--- config.mk ---
export PLATFORM = ihp-sg13g2
export DESIGN_NAME = cf_spi_shifter
export DESIGN_NICKNAME = d
export VERILOG_FILES = /design/src/rtl/cf_spi_pkg.sv /design/src/rtl/cf_spi_clkgen.sv /design/src/rtl/cf_spi_shifter.sv
export SDC_FILE = /design/constraint.sdc
export NUM_CORES = 1
export LEC_CHECK = 0
export ABC_AREA = 1
export BUFFER_PORTS_ARGS = -buffer_cell sg13g2_buf_2
export CORE_MARGIN = 22
export CORE_UTILIZATION = 61
export CTS_CLUSTER_DIAMETER = 200
export CTS_CLUSTER_SIZE = 8
export DETAILED_ROUTE_END_ITERATION = 16
export PLACE_DENSITY = 0.9
export SLEW_MARGIN = 20
export SYNTH_ARGS = -nofsm -noshare
export SYNTH_HDL_FRONTEND = slang
export SYNTH_SLANG_ARGS = --single-unit
--- constraint.sdc ---
create_clock -name clk -period 2.93 [get_ports clk]
set_clock_uncertainty 0.1 [all_clocks]
set_input_delay 0.1465 -clock clk [delete_from_list [all_inputs] [get_ports clk]]
set_output_delay 0.1465 -clock clk [all_outputs]
set_load 0.01 [all_outputs]
--- src/rtl/cf_spi_pkg.sv ---
// Shared types and constants for the CF_SPI bit engine (cf_spi_shifter, cf_spi_clkgen).
package cf_spi_pkg;

  typedef enum logic [1:0] {
    ST_IDLE = 2'd0,
    ST_XFER = 2'd1,
    ST_TAIL = 2'd2
  } state_t;

  // SPI modes encoded as {cpol, cpha}
  localparam logic [1:0] SPI_MODE0 = 2'b00;
  localparam logic [1:0] SPI_MODE1 = 2'b01;
  localparam logic [1:0] SPI_MODE2 = 2'b10;
  localparam logic [1:0] SPI_MODE3 = 2'b11;

  // Edge counter must hold the value 2*dw.
  function automatic int ecnt_width(input int dw);
    return $clog2(2 * dw) + 1;
  endfunction

endpackage

--- src/rtl/cf_spi_clkgen.sv ---
// sclk divider for cf_spi_shifter: one tick per clk_divider+1 cycles, plus a
// leading/trailing flag for the sclk edge that the tick produces.
module cf_spi_clkgen
  import cf_spi_pkg::*;
#(
  parameter int CDW = 8
) (
  input  logic           clk,
  input  logic           rst_n,
  input  logic           restart,
  input  logic           run,
  input  logic [CDW-1:0] div,
  output logic           tick,
  output logic           leading
);

  logic [CDW-1:0] cnt;
  logic           armed;
  logic           phase;

  // One settling cycle after restart gives mosi a full clk of setup before the
  // divider starts counting toward the first sclk edge.
  assign tick    = run && armed && (cnt == div);
  assign leading = ~phase;

  always_ff @(posedge clk or negedge rst_n) begin
    if (!rst_n) begin
      cnt   <= '0;
      armed <= 1'b0;
      phase <= 1'b0;
    end else if (restart) begin
      cnt   <= '0;
      armed <= 1'b0;
      phase <= 1'b0;
    end else if (run) begin
      if (!armed) begin
        armed <= 1'b1;
      end else if (tick) begin
        cnt   <= '0;
        phase <= ~phase;
      end else begin
        cnt <= cnt + 1'b1;
      end
    end
  end

endmodule

--- src/rtl/cf_spi_shifter.sv ---
// SPI master bit engine: all four CPOL/CPHA modes, programmable sclk divider.
// Optional CF_SPI_LSB_FIRST_EN adds an lsb_first input for LSB-first transfers.
//
// state   | meaning
// IDLE    | waiting for go with enable high
// XFER    | generating 2*DW sclk edges, shifting mosi / sampling miso
// TAIL    | chip-select hold of clk_divider+1 cycles, then done pulse
module cf_spi_shifter
  import cf_spi_pkg::*;
#(
  parameter int DW  = 8,
  parameter int CDW = 8
) (
  input  logic           clk,
  input  logic           rst_n,
  input  logic           cpol,
  input  logic           cpha,
  input  logic [CDW-1:0] clk_divider,
  input  logic           enable,
  input  logic           go,
  input  logic [DW-1:0]  datai,
  output logic [DW-1:0]  datao,
  output logic           busy,
  output logic           done,
  input  logic           miso,
  output logic           mosi,
  output logic           sclk
`ifdef CF_SPI_LSB_FIRST_EN
  ,
  input  logic           lsb_first
`endif
);

  localparam int             ECW       = ecnt_width(DW);
  localparam logic [ECW-1:0] LAST_EDGE = ECW'(2 * DW - 1);

  state_t         state_q, state_d;
  logic           cpol_l, cpha_l, lsb_l, lsb_go;
  logic [CDW-1:0] div_l;
  logic [DW-1:0]  sr;
  logic [ECW-1:0] ecnt;
  logic           accept, abort, finish;
  logic           tick, leading, edge_x, last_edge, sample_edge;

`ifdef CF_SPI_LSB_FIRST_EN
  assign lsb_go = lsb_first;
  always_ff @(posedge clk or negedge rst_n) begin
    if (!rst_n)      lsb_l <= 1'b0;
    else if (accept) lsb_l <= lsb_first;
  end
`else
  assign lsb_go = 1'b0;
  assign lsb_l  = 1'b0;
`endif

  function automatic logic tx_bit(input logic [DW-1:0] v, input logic lsb);
    return lsb ? v[0] : v[DW-1];
  endfunction

  function automatic logic [DW-1:0] shift_in(input logic [DW-1:0] v, input logic b,
                                             input logic lsb);
    return lsb ? {b, v[DW-1:1]} : {v[DW-2:0], b};
  endfunction

  cf_spi_clkgen #(.CDW(CDW)) u_clkgen (
    .clk     (clk),
    .rst_n   (rst_n),
    .restart (accept),
    .run     (state_q != ST_IDLE),
    .div     (div_l),
    .tick    (tick),
    .leading (leading)
  );

  assign edge_x      = (state_q == ST_XFER) && enable && tick;
  assign last_edge   = (ecnt == LAST_EDGE);
  assign sample_edge = leading ^ cpha_l;

  always_ff @(posedge clk or negedge rst_n) begin
    if (!rst_n) state_q <= ST_IDLE;
    else        state_q <= state_d;
  end

  always_comb begin
    state_d = state_q;
    accept  = 1'b0;
    abort   = 1'b0;
    finish  = 1'b0;
    unique case (state_q)
      ST_IDLE: begin
        if (go && enable) begin
          accept  = 1'b1;
          state_d = ST_XFER;
        end
      end
      ST_XFER: begin
        if (!enable) begin
          abort   = 1'b1;
          state_d = ST_IDLE;
        end else if (tick && last_edge) begin
          state_d = ST_TAIL;
        end
      end
      ST_TAIL: begin
        if (!enable) begin
          abort   = 1'b1;
          state_d = ST_IDLE;
        end else if (tick) begin
          finish  = 1'b1;
          state_d = ST_IDLE;
        end
      end
      default: state_d = ST_IDLE;
    endcase
  end

  always_ff @(posedge clk or negedge rst_n) begin
    if (!rst_n) begin
      cpol_l <= 1'b0;
      cpha_l <= 1'b0;
      div_l  <= '0;
      sr     <= '0;
      ecnt   <= '0;
      datao  <= '0;
      busy   <= 1'b0;
      done   <= 1'b0;
      mosi   <= 1'b0;
      sclk   <= 1'b0;
    end else begin
      done <= finish;
      if (accept) begin
        cpol_l <= cpol;
        cpha_l <= cpha;
        div_l  <= clk_divider;
        sr     <= datai;
        ecnt   <= '0;
        busy   <= 1'b1;
        sclk   <= cpol;
        mosi   <= tx_bit(datai, lsb_go);
      end else if (abort) begin
        busy <= 1'b0;
        sclk <= cpol_l;
      end else if (finish) begin
        busy  <= 1'b0;
        datao <= sr;
      end else if (edge_x) begin
        sclk <= ~sclk;
        ecnt <= ecnt + 1'b1;
        // The final edge is always trailing; no further bit goes out after it.
        if (sample_edge)     sr   <= shift_in(sr, miso, lsb_l);
        else if (!last_edge) mosi <= tx_bit(sr, lsb_l);
      end
    end
  end

endmodule

--- ihp-sg13g2_excerpts/config.mk ---
# Excerpt of ihp-sg13g2/config.mk
# The design's config.mk overrides what is set with ?=.
export DONT_USE_CELLS += \
sg13g2_lgcp_1 \
sg13g2_sighold \
sg13g2_slgcp_1 \
sg13g2_dfrbp_2
export IO_PLACER_V ?= Metal2
export IO_PLACER_H ?= Metal3
export CORE_MARGIN ?= 17.5
export PLACE_DENSITY ?= 0.65
export MIN_ROUTING_LAYER    ?= Metal2
export MAX_ROUTING_LAYER    ?= Metal5
--- ihp-sg13g2_excerpts/tech.lef ---
# Excerpt of ihp-sg13g2/lef/sg13g2_tech.lef
LAYER Metal1
  TYPE ROUTING ;
  DIRECTION HORIZONTAL ;
  PITCH 0.42 ;
  WIDTH 0.16 ;
END Metal1
LAYER Metal2
  TYPE ROUTING ;
  DIRECTION VERTICAL ;
  PITCH 0.48 ;
  WIDTH 0.20 ;
END Metal2
LAYER Metal3
  TYPE ROUTING ;
  DIRECTION HORIZONTAL ;
  PITCH 0.42 ;
  WIDTH 0.20 ;
END Metal3
LAYER Metal4
  TYPE ROUTING ;
  DIRECTION VERTICAL ;
  PITCH 0.48 ;
  WIDTH 0.20 ;
END Metal4
LAYER Metal5
  TYPE ROUTING ;
  DIRECTION HORIZONTAL ;
  PITCH 0.42 ;
  WIDTH 0.20 ;
END Metal5
# Excerpt of ihp-sg13g2/lef/sg13g2_stdcell.lef
SITE CoreSite
  CLASS CORE ;
  SIZE 0.48 BY 3.78 ;
END CoreSite
--- ihp-sg13g2_excerpts/setRC.tcl ---
# Excerpt of ihp-sg13g2/setRC.tcl
# Resistance in kohm and capacitance in pF, per um of wire. Final timing uses extracted values instead.
set_layer_rc -layer Metal2 -resistance 2.53519E-03 -capacitance 1.69121E-04
set_layer_rc -layer Metal3 -resistance 1.54329E-03 -capacitance 1.82832E-04
set_layer_rc -layer Metal4 -resistance 6.31424E-04 -capacitance 1.66454E-04
set_layer_rc -layer Metal5 -resistance 6.84051E-04 -capacitance 8.57431E-05
set_wire_rc -signal -resistance 2.07259E-03 -capacitance 1.73072E-04
set_wire_rc -clock -resistance 2.48603E-03 -capacitance 1.44812E-04
--- ihp-sg13g2_excerpts/cells.lib ---
/* Excerpt of the cell library that the flow read, with its values unchanged. It holds, for a
   selection of cell families, the type with the most instances after synthesis of the first run. It
   also covers part of the worst setup path after synthesis of the first run. Delay tables are given
   for some arcs of that path. Where several tables fit an arc's edges, the slowest sets its delay;
   tables that set no delay on this path are left out. Further tables are examples, with their first
   few index points only. Everything else is left out. */
/* ihp-sg13g2/lib/sg13g2_stdcell_typ_1p20V_25C.lib */
library (sg13g2_stdcell_typ_1p20V_25C) {
  delay_model : table_lookup;
  capacitive_load_unit (1,pf);
  leakage_power_unit : "1pW";
  time_unit : "1ns";
  voltage_unit : "1V";
  nom_temperature : 25;
  nom_voltage : 1.2;
  operating_conditions (sg13g2_stdcell_typ_1p20V_25C) {
    process : 1;
    temperature : 25;
    voltage : 1.2;
  }
  power_lut_template (POWER_7x7ds1) {
    variable_1 : input_transition_time;
    variable_2 : total_output_net_capacitance;
  }
  lu_table_template (TIMING_DELAY_7x7ds1) {
    variable_1 : input_net_transition;
    variable_2 : total_output_net_capacitance;
  }
  power_lut_template (passive_POWER_7x1ds1) {
    variable_1 : input_transition_time;
  }
  cell (sg13g2_dfrbpq_1) {
    area : 48.9888;
    cell_leakage_power : 510.516;
    pin (Q) {
      direction : "output";
      function : "IQ";
      max_capacitance : 0.3;
      timing () {
        related_pin : "CLK";
        timing_sense : non_unate;
        timing_type : rising_edge;
        cell_fall (TIMING_DELAY_7x7ds1) {
          index_1 ("0.0186, 0.0966, 0.174, 0.3294, 0.6408, 1.263, 2.5074");
          index_2 ("0.001, 0.0234, 0.039, 0.0648, 0.108, 0.18, 0.3");
          values ( \
            "0.154285, 0.209118, 0.243731, 0.300859, 0.396453, 0.555453, 0.820278", \
            "0.191894, 0.246853, 0.281603, 0.338701, 0.434144, 0.593605, 0.857955", \
            "0.217177, 0.272107, 0.306819, 0.363899, 0.459339, 0.618299, 0.883161", \
            "0.253708, 0.308658, 0.343414, 0.400468, 0.495945, 0.654813, 0.919667", \
            "0.304544, 0.359502, 0.394272, 0.451322, 0.546755, 0.705678, 0.97054", \
            "0.373717, 0.428682, 0.463415, 0.520528, 0.615938, 0.774976, 1.03977", \
            "0.460282, 0.51517, 0.549932, 0.607023, 0.702482, 0.861511, 1.12629" \
          );
        }
      }
    }
    pin (CLK) {
      direction : "input";
      capacitance : 0.00276968;
      internal_power () {
        rise_power (passive_POWER_7x1ds1) {
          index_1 ("0.0186, 0.0966");
          values ( \
            "0.0110468, 0.0106605" \
          );
        }
      }
    }
    pin (D) {
      direction : "input";
      capacitance : 0.00141962;
    }
    pin (RESET_B) {
      direction : "input";
      capacitance : 0.00508666;
    }
    ff (IQ,IQN) {
      clear : "RESET_B'";
      clocked_on : "CLK";
      next_state : "D";
    }
  }
  cell (sg13g2_inv_1) {
    area : 5.4432;
    cell_leakage_power : 63.0032;
    pin (Y) {
      direction : "output";
      function : "!(A)";
      max_capacitance : 0.3;
    }
    pin (A) {
      direction : "input";
      capacitance : 0.00286745;
    }
  }
  cell (sg13g2_mux2_1) {
    area : 18.144;
    pin (X) {
      direction : "output";
      function : "(!S*A0)+(S*A1)";
      max_capacitance : 0.3;
      timing () {
        related_pin : "S";
        timing_sense : negative_unate;
        timing_type : combinational;
        when : "(A0 * !A1)";
        cell_fall (TIMING_DELAY_7x7ds1) {
          index_1 ("0.0186, 0.0966, 0.174, 0.3294, 0.6408, 1.263, 2.5074");
          index_2 ("0.001, 0.0234, 0.039, 0.0648, 0.108, 0.18, 0.3");
          values ( \
            "0.138607, 0.204684, 0.240811, 0.299048, 0.395457, 0.555442, 0.821987", \
            "0.171992, 0.237997, 0.274246, 0.332492, 0.428918, 0.58914, 0.855724", \
            "0.193266, 0.259153, 0.295551, 0.353757, 0.450214, 0.610351, 0.876965", \
            "0.223782, 0.289763, 0.326061, 0.384371, 0.480781, 0.640974, 0.90745", \
            "0.268417, 0.334422, 0.370815, 0.429111, 0.525507, 0.685743, 0.952196", \
            "0.330238, 0.396961, 0.433315, 0.491585, 0.588106, 0.748273, 1.01484", \
            "0.412935, 0.481315, 0.517845, 0.576458, 0.672935, 0.833431, 1.0999" \
          );
        }
      }
    }
    pin (A0) {
      direction : "input";
      capacitance : 0.00278055;
    }
    pin (A1) {
      direction : "input";
      capacitance : 0.00288461;
    }
    pin (S) {
      direction : "input";
      capacitance : 0.00505031;
    }
  }
  cell (sg13g2_nand2_1) {
    area : 7.2576;
    cell_leakage_power : 81.2456;
    pin (Y) {
      direction : "output";
      function : "!(A*B)";
      max_capacitance : 0.3;
      internal_power () {
        related_pin : "B";
        rise_power (POWER_7x7ds1) {
          index_1 ("0.0186, 0.0966, 0.174");
          index_2 ("0.001, 0.0234");
          values ( \
            "0.00191815, 0.00206323", \
            "0.00176814, 0.00192937", \
            "0.00188254, 0.00186873" \
          );
        }
      }
    }
    pin (A) {
      direction : "input";
      capacitance : 0.00288593;
    }
    pin (B) {
      direction : "input";
      capacitance : 0.00297812;
    }
  }
  cell (sg13g2_nor2_2) {
    area : 10.8864;
    pin (Y) {
      direction : "output";
      function : "!(A+B)";
      max_capacitance : 0.3;
      timing () {
        related_pin : "B";
        timing_sense : negative_unate;
        timing_type : combinational;
        cell_rise (TIMING_DELAY_7x7ds1) {
          index_1 ("0.0186, 0.0966, 0.174, 0.3294, 0.6408, 1.263, 2.5074");
          index_2 ("0.001, 0.0234, 0.039, 0.0648, 0.108, 0.18, 0.3");
          values ( \
            "0.0310609, 0.0993172, 0.144975, 0.219761, 0.344584, 0.552478, 0.899323", \
            "0.0515849, 0.133242, 0.179925, 0.255235, 0.380412, 0.588677, 0.935714", \
            "0.062146, 0.161613, 0.212425, 0.289809, 0.415365, 0.623506, 0.970105", \
            "0.0767924, 0.204997, 0.266687, 0.354271, 0.486423, 0.696637, 1.04305", \
            "0.0960221, 0.26652, 0.346924, 0.456857, 0.612191, 0.839146, 1.19266", \
            "0.121341, 0.34647, 0.454533, 0.599503, 0.797765, 1.07213, 1.46405", \
            "0.153764, 0.45101, 0.594452, 0.790402, 1.05603, 1.41106, 1.90204" \
          );
        }
      }
    }
    pin (A) {
      direction : "input";
      capacitance : 0.00580332;
    }
    pin (B) {
      direction : "input";
      capacitance : 0.00560432;
    }
  }
  cell (sg13g2_o21ai_1) {
    area : 9.072;
    cell_leakage_power : 126.64;
    pin (Y) {
      direction : "output";
      function : "!((A1+A2)*B1)";
      max_capacitance : 0.3;
    }
    pin (A1) {
      direction : "input";
      capacitance : 0.00337155;
    }
    pin (A2) {
      direction : "input";
      capacitance : 0.0033406;
    }
    pin (B1) {
      direction : "input";
      capacitance : 0.00320963;
    }
  }
}
## Cells and area after synthesis of the first run, for the excerpt's cell types

Cells by type:

| cell | number | area of all instances (µm²) |
|---|---|---|
| dfrbpq_1 | 47 | 2302.5 |
| nand2_1 | 46 | 333.8 |
| inv_1 | 28 | 152.4 |
| o21ai_1 | 24 | 217.7 |
| mux2_1 | 10 | 181.4 |
| nor2_2 | 5 | 54.4 |
| other types (18) | 92 | 885.4 |
| total | 252 | 4127.7 |

## Worst setup path after synthesis of the first run, arc by arc

Ideal clock, no wire load.

- Kind: reg-to-reg
- Clock arrival at the launching flip-flop: 0.0000 ns

Arc by arc:

| cell | arc | edge in and out | input slew (ns) | fanout | load (pF) | arc delay (ns) |
|---|---|---|---|---|---|---|
| dfrbpq_1 | CLK to Q | rise to fall | 0.0000 | 3 | 0.0115 | 0.1711 |
| nor2_2 | A to Y | fall to rise | 0.0447 | 2 | 0.0088 | 0.0712 |
| inv_1 | A to Y | rise to fall | 0.0579 | 2 | 0.0083 | 0.0510 |
| nor2_2 | B to Y | fall to rise | 0.0386 | 9 | 0.0306 | 0.1292 |
| buf_2 | A to X | rise to rise | 0.1434 | 10 | 0.0308 | 0.1551 |
| buf_2 | A to X | rise to rise | 0.0758 | 10 | 0.0451 | 0.1518 |
| mux2_1 | S to X | rise to fall | 0.1012 | 1 | 0.0014 | 0.1745 |

- Data arrival time: 0.9039 ns
- Data required time: 2.7083 ns
- Setup slack: 1.8044 ns

==> impl_metrics.toml, run 1 <==
[logic_synthesis]
synth-seq-area-share_pct = 55.8
yosys_warnings = 1
syn_area_per_cell_sq_um = 16.4
yosys-top-cells-area = "dfrbpq_1, nand2_1, o21ai_1, nand3_1, mux2_1"
synthesis.instances = 252
synth.most_common_cell = "dfrbpq_1"
yosys.area.top_type = "dfrbpq_1"
synthFlopType = "dfrbpq_1"
ys_ff_latch = 47
synth_commonest_cells = "dfrbpq_1, nand2_1, inv_1"
synth_cell_type_count = 24
synthesis.area_sq_um = 4130
netlist.area_leader.share_pct = 55.8
synth_fp_nets = 275

[detailed_routing]
totalWireLength_mm = 6.76
metal3_length_mm = 2.72
routed_via_density = 5.66
post-route-drc-count = 0
dr_wl_metal4_um = 153
wl_metal2_mm = 3.89
drt-initial-drc-count = 77
ant_nets = 0
drt_pass1_iterations = 4
vias = 1759
wl_per_cell_um = 21.7

[clock_network]
cts_root_buf = "buf_4"
postCtsSetupBuffers = 0
hold_buffers = 6
cts_made_buffers = 9
clock_latency_ps = 220
htreeDepth = 3
clock-sinks = 47
clkSlewWorstSetupHoldPaths_ps = 40
cts_tree = "done"
cts.path.max_buffers = 2
cts-resized-gates = 0

[floorplan]
rows = 21
io_pins = 35
die_w_um = 126
initial_utilization_pct = 63.4
core_sq_um = 6520
fp.dieArea_sq_um = 15900
num_tap_cells = 0
die_y_um = 126

[placed_design]
hpwl_mm = 5.33
io_buffers = 34
pre_cts_slack_ps = 1430
gp_congestion = 0.477
placed_cell_area_sq_um = 4490

[cells_and_area]
stdcell_area_sq_um = 4720
utilization_pct = 72.5
layout-drive-gt1-share_pct = 17.0
n_antenna_cell = 0
area_delta_synth_final_pct = 14.5
fin_nets = 335

[timing]
period_share_pct = 52.1
setup_tns_ps = 0
fmax_mhz = 655
rsz0062_at_grt = "no"
worst_pin_slew_ps = 369
setup_violations = 0
fin_ws_ps = 1400
drv_fanout = 0
relSlewSlack_pct = 85.3
final_max_slew_viol_count = 0
timing.final.crit_period_ps = 1530
hold_violations = 0
hold_ws_ps = 19.1

[worst_setup_path]
cp_top_family = "simple AND/OR/NAND/NOR gates"
cp_max_fo = 8
arrival_ps = 1540
required_ps = 2940
slowest_stage = "nand3_1"
cp_num_buf_inv = 1
slowest_delay_ps = 330
critPathKind = "reg2reg"
crit_chain = "xnor2_1, nand2_1, nor2_1, nand3_1, nand2_2, buf_1, nand3_1, nand2_1"
start_kind = "flop"
cp-end-kind = "flop"

[status]
outcome = "complete, no violations"

[grt]
grt.overflow.total = 0
grt_pass1_wl_mm = 10.8
grt_max_degree = 9
antenna_found_initial = 0
grt_use_total_pct = 6.25
grt_pass1_vias = 1768

[run]
maxCapViolCount = 0

[min_path]
hp-class = "in2reg"

[power_and_ir_drop]
power.leakage_nw = 141
p_per_area_nw_per_um2 = 313
ir_drop_mv = 2.52
-- path summary, 6_finish.rpt --
path / start / end / slack (ps) / cells after the start
max: u_clkgen.cnt[5] / sr[5] / 1400 / 8
min: cpha / cpha_l / 20 / 2
max reg2reg: u_clkgen.cnt[5] / sr[5] / 1400 / 8
min reg2reg: datao[5] / datao[5] / 190 / 2
max in group asynchronous: rst_n / datao[4] / 1910 / 4
min in group asynchronous: rst_n / u_clkgen.cnt[2] / 60 / 1
-- sequential cells by signal, summed over array words and instances (netlist names) --
register,count
cpol_l,1
busy,1
cpha_l,1
u_clkgen.armed,1
u_clkgen.phase,1
mosi,1
datao,8
done,1
u_clkgen.cnt,8
state_q,2
sr,8
ecnt,5
sclk,1
div_l,8
-- cell type report --
| cell class | instances | area [sq um] |
|---|---|---|
| sequential | 47 | 2300 |
| clock buffer | 9 | 131 |
| timing repair buffer | 56 | 523 |
| multi-input combinational | 169 | 1600 |
| inverter | 29 | 160 |
| clock inverter | 1 | 5.44 |
| fill | 295 | 1790 |
-- report_power, final --
part	switching [mW]	internal [mW]
Clock	0.125	0.114
Combinational	0.110	0.101
Sequential	0.0393	0.990
Total	0.274	1.20
-- layout by cell type (no fill, tap or decap), types with 11 or more instances in the layout --
master,synthesis,layout
nand3_1,23,23
dfrbpq_1,47,47
nand2_1,46,46
buf_2,2,34
buf_1,4,16
nor2_1,20,20
o21ai_1,24,24
inv_1,28,29
xnor2_1,11,11
-- logic make-up (layout without fill, tap and decap cells) --
group | count (synthesis) | after routing | share of synthesized area (%)
DFF | 47 | 47 | 55.8
muxes | 10 | 10 | 4.40
AOI/OAI and AO/OA | 36 | 36 | 8.04
xor gates and xnor gates | 13 | 13 | 4.57
and+or+nand+nor | 110 | 110 | 21.8
buffers and inverters | 36 | 95 | 5.36
-- per-layer routing --
metal / up-vias / global-route usage (%) / part of all wire [%]
Metal4: 0 / 0 / 2.3
Metal1: 976 / - / -
Metal3: 30 / 8.97 / 40
Metal5: - / 0 / 0
Metal2: 753 / 17.1 / 58
-- through the flow --
step           total power [mW]  cells
2_1_floorplan              1.17    252
3_3_place_gp               1.23    295
3_5_place_dp               1.24    295
4_1_cts                    1.48    311
5_1_grt                    1.54    311
6_report                   1.48    311
No activity file was read; power rests on OpenSTA's default activity.
==> run 2, diff against run 1 <==
--- a/config.mk
+++ b/config.mk
@@ -5,14 +5,14 @@
 export SDC_FILE = /design/constraint.sdc
 export NUM_CORES = 1
 export LEC_CHECK = 0
-export ABC_AREA = 1
+export ABC_AREA = 0
 export BUFFER_PORTS_ARGS = -buffer_cell sg13g2_buf_2
 export CORE_MARGIN = 22
-export CORE_UTILIZATION = 61
+export CORE_UTILIZATION = 51
 export CTS_CLUSTER_DIAMETER = 200
 export CTS_CLUSTER_SIZE = 8
 export DETAILED_ROUTE_END_ITERATION = 16
-export PLACE_DENSITY = 0.9
+export PLACE_DENSITY = 0.8
 export SLEW_MARGIN = 20
 export SYNTH_ARGS = -nofsm -noshare
 export SYNTH_HDL_FRONTEND = slang
==> constraint.sdc (replaced) <==
create_clock -name clk -period 1.4 [get_ports clk]
set_clock_uncertainty 0.1 [all_clocks]
set_input_delay 0.07 -clock clk [delete_from_list [all_inputs] [get_ports clk]]
set_output_delay 0.07 -clock clk [all_outputs]
set_load 0.01 [all_outputs]
==> impl_metrics.toml, run 2 <==
[clock_network]
cts_root_buf = "buf_4"
clkSlewWorstSetupHoldPaths_ps = 50
htreeDepth = 3
clock-sinks = 47
cts_tree = "done"
cts.path.max_buffers = 2
clock_latency_ps = 230
cts_made_buffers = 9

[detailed_routing]
ant_nets = 0
post-route-drc-count = 0
drt_pass1_iterations = 4
drt-initial-drc-count = 79
vias = 1614
wl_per_cell_um = 25.3
totalWireLength_mm = 6.88
routed_via_density = 5.93

[floorplan]
die_w_um = 133
io_pins = 35
num_tap_cells = 0
die_y_um = 133
rows = 23
initial_utilization_pct = 52.5
fp.dieArea_sq_um = 17800
core_sq_um = 7760

[timing]
fmax_mhz = 752
worst_pin_slew_ps = 233
timing.final.crit_period_ps = 1330
hold_ws_ps = 17.7
hold_violations = 0
final_max_slew_viol_count = 0
rsz0062_at_grt = "yes"
relSlewSlack_pct = 90.7
period_share_pct = 95.0
setup_violations = 0
drv_fanout = 0

[worst_setup_path]
r2r_slack_ps = 70
slowest_stage = "dfrbpq_1"
crit_chain = "xor2_1, nor4_2, nand3_1, nor2_2, buf_2, mux2_1"
slowest_delay_ps = 210
start_kind = "flop"
reg2reg_to = "datao[2]"
arrival_ps = 1350
reg2regPathDepth = 6
timing.rr.start = "u_clkgen.cnt[5]"
cp_max_fo = 4
cp-end-kind = "flop"
critPathKind = "reg2reg"
required_ps = 1420

[logic_synthesis]
synth_cell_type_count = 29
yosys_warnings = 1
synthFlopType = "dfrbpq_1"
yosys-top-cells-area = "dfrbpq_1, mux2_1, xor2_1, nor2_1, o21ai_1"
synth_fp_nets = 215
netlist.area_leader.share_pct = 56.5
yosys.area.top_type = "dfrbpq_1"
synth-seq-area-share_pct = 56.5
synth_commonest_cells = "dfrbpq_1, mux2_1, xor2_1"
synthesis.instances = 192
synthesis.area_sq_um = 4080
ys_ff_latch = 47
synth.most_common_cell = "dfrbpq_1"
syn_area_per_cell_sq_um = 21.2

[grt]
grt.overflow.total = 0
grt_pass1_vias = 1702
grt_pass1_wl_mm = 10.7
antenna_found_initial = 0
grt_max_degree = 9
grt_use_total_pct = 5.58

[placed_design]
io_buffers = 34
gp_congestion = 0.487
hpwl_mm = 4.94

[min_path]
min_to = "sr[0]"
hp-start = "miso"
hp-class = "in2reg"
whs_path_depth = 3

[cells_and_area]
final_common_cell = "dfrbpq_1"
final_cell_mix = "dfrbpq_1, buf_2, mux2_1"
area_delta_synth_final_pct = 21.5
layout-drive-gt1-share_pct = 19.9
fillCellCount = 383
fin_nets = 296
utilization_pct = 63.9
n_antenna_cell = 0

[power_and_ir_drop]
p_per_area_nw_per_um2 = 622
power.leakage_nw = 206
ir_drop_mv = 7.46

[status]
outcome = "complete, no violations"

[run]
maxCapViolCount = 0
-- run 2: changes by cell type after synthesis, sizes merged, moves of 8 or more --
cell / previous run / this run
o21ai: 24 / 10
xnor2: 11 / 3
nor2: 25 / 14
xor2: 2 / 14
nand3: 23 / 7
nand2: 49 / 7
inv: 29 / 6
mux2: 10 / 35
-- run 2: power by group --
part / total, mW / switching (mW) / internal [mW]
clock: 0.523 / 0.285 / 0.238
combinational: 0.437 / 0.194 / 0.242
sequential: 2.12 / 0.0830 / 2.04
-- run 2: layout make-up --
| cell class | instances | area (sq um) | share of cell area [%] |
|---|---|---|---|
| Inverter | 6 | 32.7 | 0.659 |
| Clock buffer | 9 | 131 | 2.64 |
| Timing Repair Buffer | 77 | 826 | 16.7 |
| Multi-Input combinational cell | 132 | 1660 | 33.5 |
| Clock inverter | 1 | 5.44 | 0.110 |
| Sequential cell | 47 | 2300 | 46.5 |
-- run 2: worst max-delay path, delay by kind of cell (launching register included) --
kind / cells / cell delay [ps]
buffers and inverters: 1 / 140
XOR/XNOR: 1 / 130
AND/OR/NAND/NOR: 3 / 470
flip-flops: 1 / 210
multiplexers: 1 / 170
-- run 2: layer usage --
layer	track usage, %	routed length (um)	up-vias
Metal5	0	5	-
Metal3	8.31	2860	14
Metal4	0.0268	39	2
Metal2	14.8	3970	722
Metal1	-	-	876
-- run 2: through the flow --
stage	cells	power (mW)	worst slack (ps)	cell area, sq um	TNS (ps)
floorplan	192	2.40	194	4080	0
finish	272	3.08	70.3	4960	0
global route	272	3.20	-5.05	4960	-12.0
CTS	270	3.10	33.3	4930	0
global placement	239	2.53	84.1	4450	0
detailed placement	239	2.55	72.7	4450	0
-- run 2: cells by family after synthesis --
kind of cell / count (synthesis) / share of synthesized area, %
AO/OA/AOI/OAI: 21 / 5.07
XOR/XNOR: 17 / 6.05
buffers and inverters: 13 / 2.98
flip-flops: 47 / 56.5
multiplexers: 35 / 15.6
AND/OR/NAND/NOR: 59 / 13.8
-- run 2: how the worst max path moves through the flow --
stage | from | cells after the start | endpoint | slack (ps)
floorplan | u_clkgen.cnt[5] | 7 | datao[0] | 190
global placement | u_clkgen.cnt[3] | 6 | datao[5] | 80
detailed placement | u_clkgen.cnt[3] | 6 | datao[2] | 70
CTS | enable | 8 | ecnt[3] | 30
global route | u_clkgen.cnt[5] | 6 | datao[0] | -5
finish | u_clkgen.cnt[5] | 6 | datao[2] | 70
-- run 2: repair_timing --
item                                    4_1_cts  5_1_grt
hold endpoints to repair                     25        0
setup buffers                                 0        3
gates resized for setup                       0        6
hold buffers                                 21        0
endpoints found under the setup margin        0       16
==> run 3, diff against run 2 <==
--- a/config.mk
+++ b/config.mk
@@ -12,7 +12,8 @@
 export CTS_CLUSTER_DIAMETER = 200
 export CTS_CLUSTER_SIZE = 8
 export DETAILED_ROUTE_END_ITERATION = 16
-export PLACE_DENSITY = 0.8
+export GPL_TIMING_DRIVEN = 0
+export PLACE_DENSITY = 0.74
 export SLEW_MARGIN = 20
 export SYNTH_ARGS = -nofsm -noshare
 export SYNTH_HDL_FRONTEND = slang
==> impl_metrics.toml, run 3 (synthesis gave the netlist of run 2 again) <==
[floorplan]
rows = 23
die_y_um = 133
num_tap_cells = 0
io_pins = 35
initial_utilization_pct = 52.5
die_w_um = 133
fp.dieArea_sq_um = 17800
core_sq_um = 7760

[timing]
drv_fanout = 0
period_share_pct = 96.4
timing.final.crit_period_ps = 1350
setup_tns_ps = 0
rsz0062_at_grt = "yes"
worst_pin_slew_ps = 252
fmax_mhz = 741
setup_violations = 0
relSlewSlack_pct = 89.9
final_max_slew_viol_count = 0
fin_ws_ps = 51.1
hold_violations = 0
hold_ws_ps = 11.8

[worst_setup_path]
reg2reg_to = "div_l[4]"
critPathKind = "reg2reg"
slowest_stage = "dfrbpq_2"
slowest_delay_ps = 220
cp-end-kind = "flop"
reg2regPathDepth = 7
timing.rr.start = "state_q[0]"
r2r_slack_ps = 50
cp_top_family = "buffers and inverters"
cp_num_buf_inv = 4
required_ps = 1420
start_kind = "flop"
arrival_ps = 1360
cp_max_fo = 8
crit_chain = "nor2_2, and2_1, buf_2, buf_4, buf_2, buf_4, mux2_1"

[cells_and_area]
stdcell_area_sq_um = 5140
layout-drive-gt1-share_pct = 25.9
area_delta_synth_final_pct = 25.9
fin_nets = 306
utilization_pct = 66.2
stdcell_count = 282
n_antenna_cell = 0
final_common_cell = "buf_2"
final_cell_mix = "buf_2, dfrbpq_1, mux2_1"

[detailed_routing]
post-route-drc-count = 0
vias = 1664
dr_wl_metal4_um = 152
drt-initial-drc-count = 98
wl_per_cell_um = 26.0
metal3_length_mm = 3.16
ant_nets = 0
routed_via_density = 5.90
wl_metal2_mm = 4.02
drt_pass1_iterations = 4
totalWireLength_mm = 7.33

[clock_network]
cts.path.max_buffers = 2
clkSlewWorstSetupHoldPaths_ps = 50
clock_latency_ps = 230
cts_tree = "done"
clock-sinks = 47
cts_made_buffers = 9
htreeDepth = 3
cts_root_buf = "buf_4"

[status]
outcome = "complete, no violations"

[placed_design]
gp_congestion = 0.500
hpwl_mm = 5.32
pre_cts_slack_ps = -238
placed_cell_area_sq_um = 4480
place_inst = 239
io_buffers = 34

[grt]
grt.overflow.total = 0
grt_pass1_vias = 1702
antenna_found_initial = 0
grt_use_total_pct = 5.70
grt_max_degree = 9
grt_pass1_wl_mm = 10.9

[power_and_ir_drop]
design_power_total_mw = 3.11
p_per_area_nw_per_um2 = 606
power.leakage_nw = 201
ir_drop_mv = 5.07

[run]
maxCapViolCount = 0

[min_path]
whs_path_depth = 3
hp-start = "go"
min_to = "u_clkgen.armed"
hp-class = "in2reg"
run 3: worst max-delay path by stage:
stage	startpoint	endpoint	slack (ps)	cells past startpoint
2_1_floorplan	u_clkgen.cnt[5]	datao[0]	190	7
3_3_place_gp	state_q[0]	sr[1]	80	6
3_5_place_dp	state_q[0]	div_l[4]	-240	7
4_1_cts	u_clkgen.cnt[4]	datao[6]	1	8
5_1_grt	div_l[5]	sr[2]	-30	7
6_report	state_q[0]	div_l[4]	50	7
run 3: worst reg2reg max path, stage by stage (launching register included):
cell      delay, ps
dfrbpq_2        220
nor2_2          100
and2_1          140
buf_2           120
buf_4           140
buf_2           110
buf_4           130
mux2_1          170
run 3: report_power, final:
| part | total, mW | switching, mW | internal [mW] |
|---|---|---|---|
| clock network | 0.517 | 0.278 | 0.238 |
| logic | 0.444 | 0.194 | 0.249 |
| registers | 2.15 | 0.104 | 2.05 |
run 3: routing by layer:
| metal | GRT usage, % | share of wire, % |
|---|---|---|
| Metal5 | 0 | 0 |
| Metal4 | 0 | 2.1 |
| Metal3 | 8.97 | 43 |
| Metal2 | 14.6 | 55 |
run 3: area by class of cell:
cell class | count | area [sq um]
buffer | 7 | 88.9
clock buffer | 9 | 131
clock inverter | 1 | 5.44
fill | 363 | 2630
inverter | 6 | 32.7
multi-input combinational | 132 | 1670
sequential | 47 | 2320
timing repair buffer | 80 | 885
run 3: repair_timing:
action,in CTS,in global routing
setup buffers,2,12
pin swaps,1,9
endpoints found under the setup margin,16,26
resized for setup,9,15
hold buffers,19,0
hold endpoints to repair,21,0
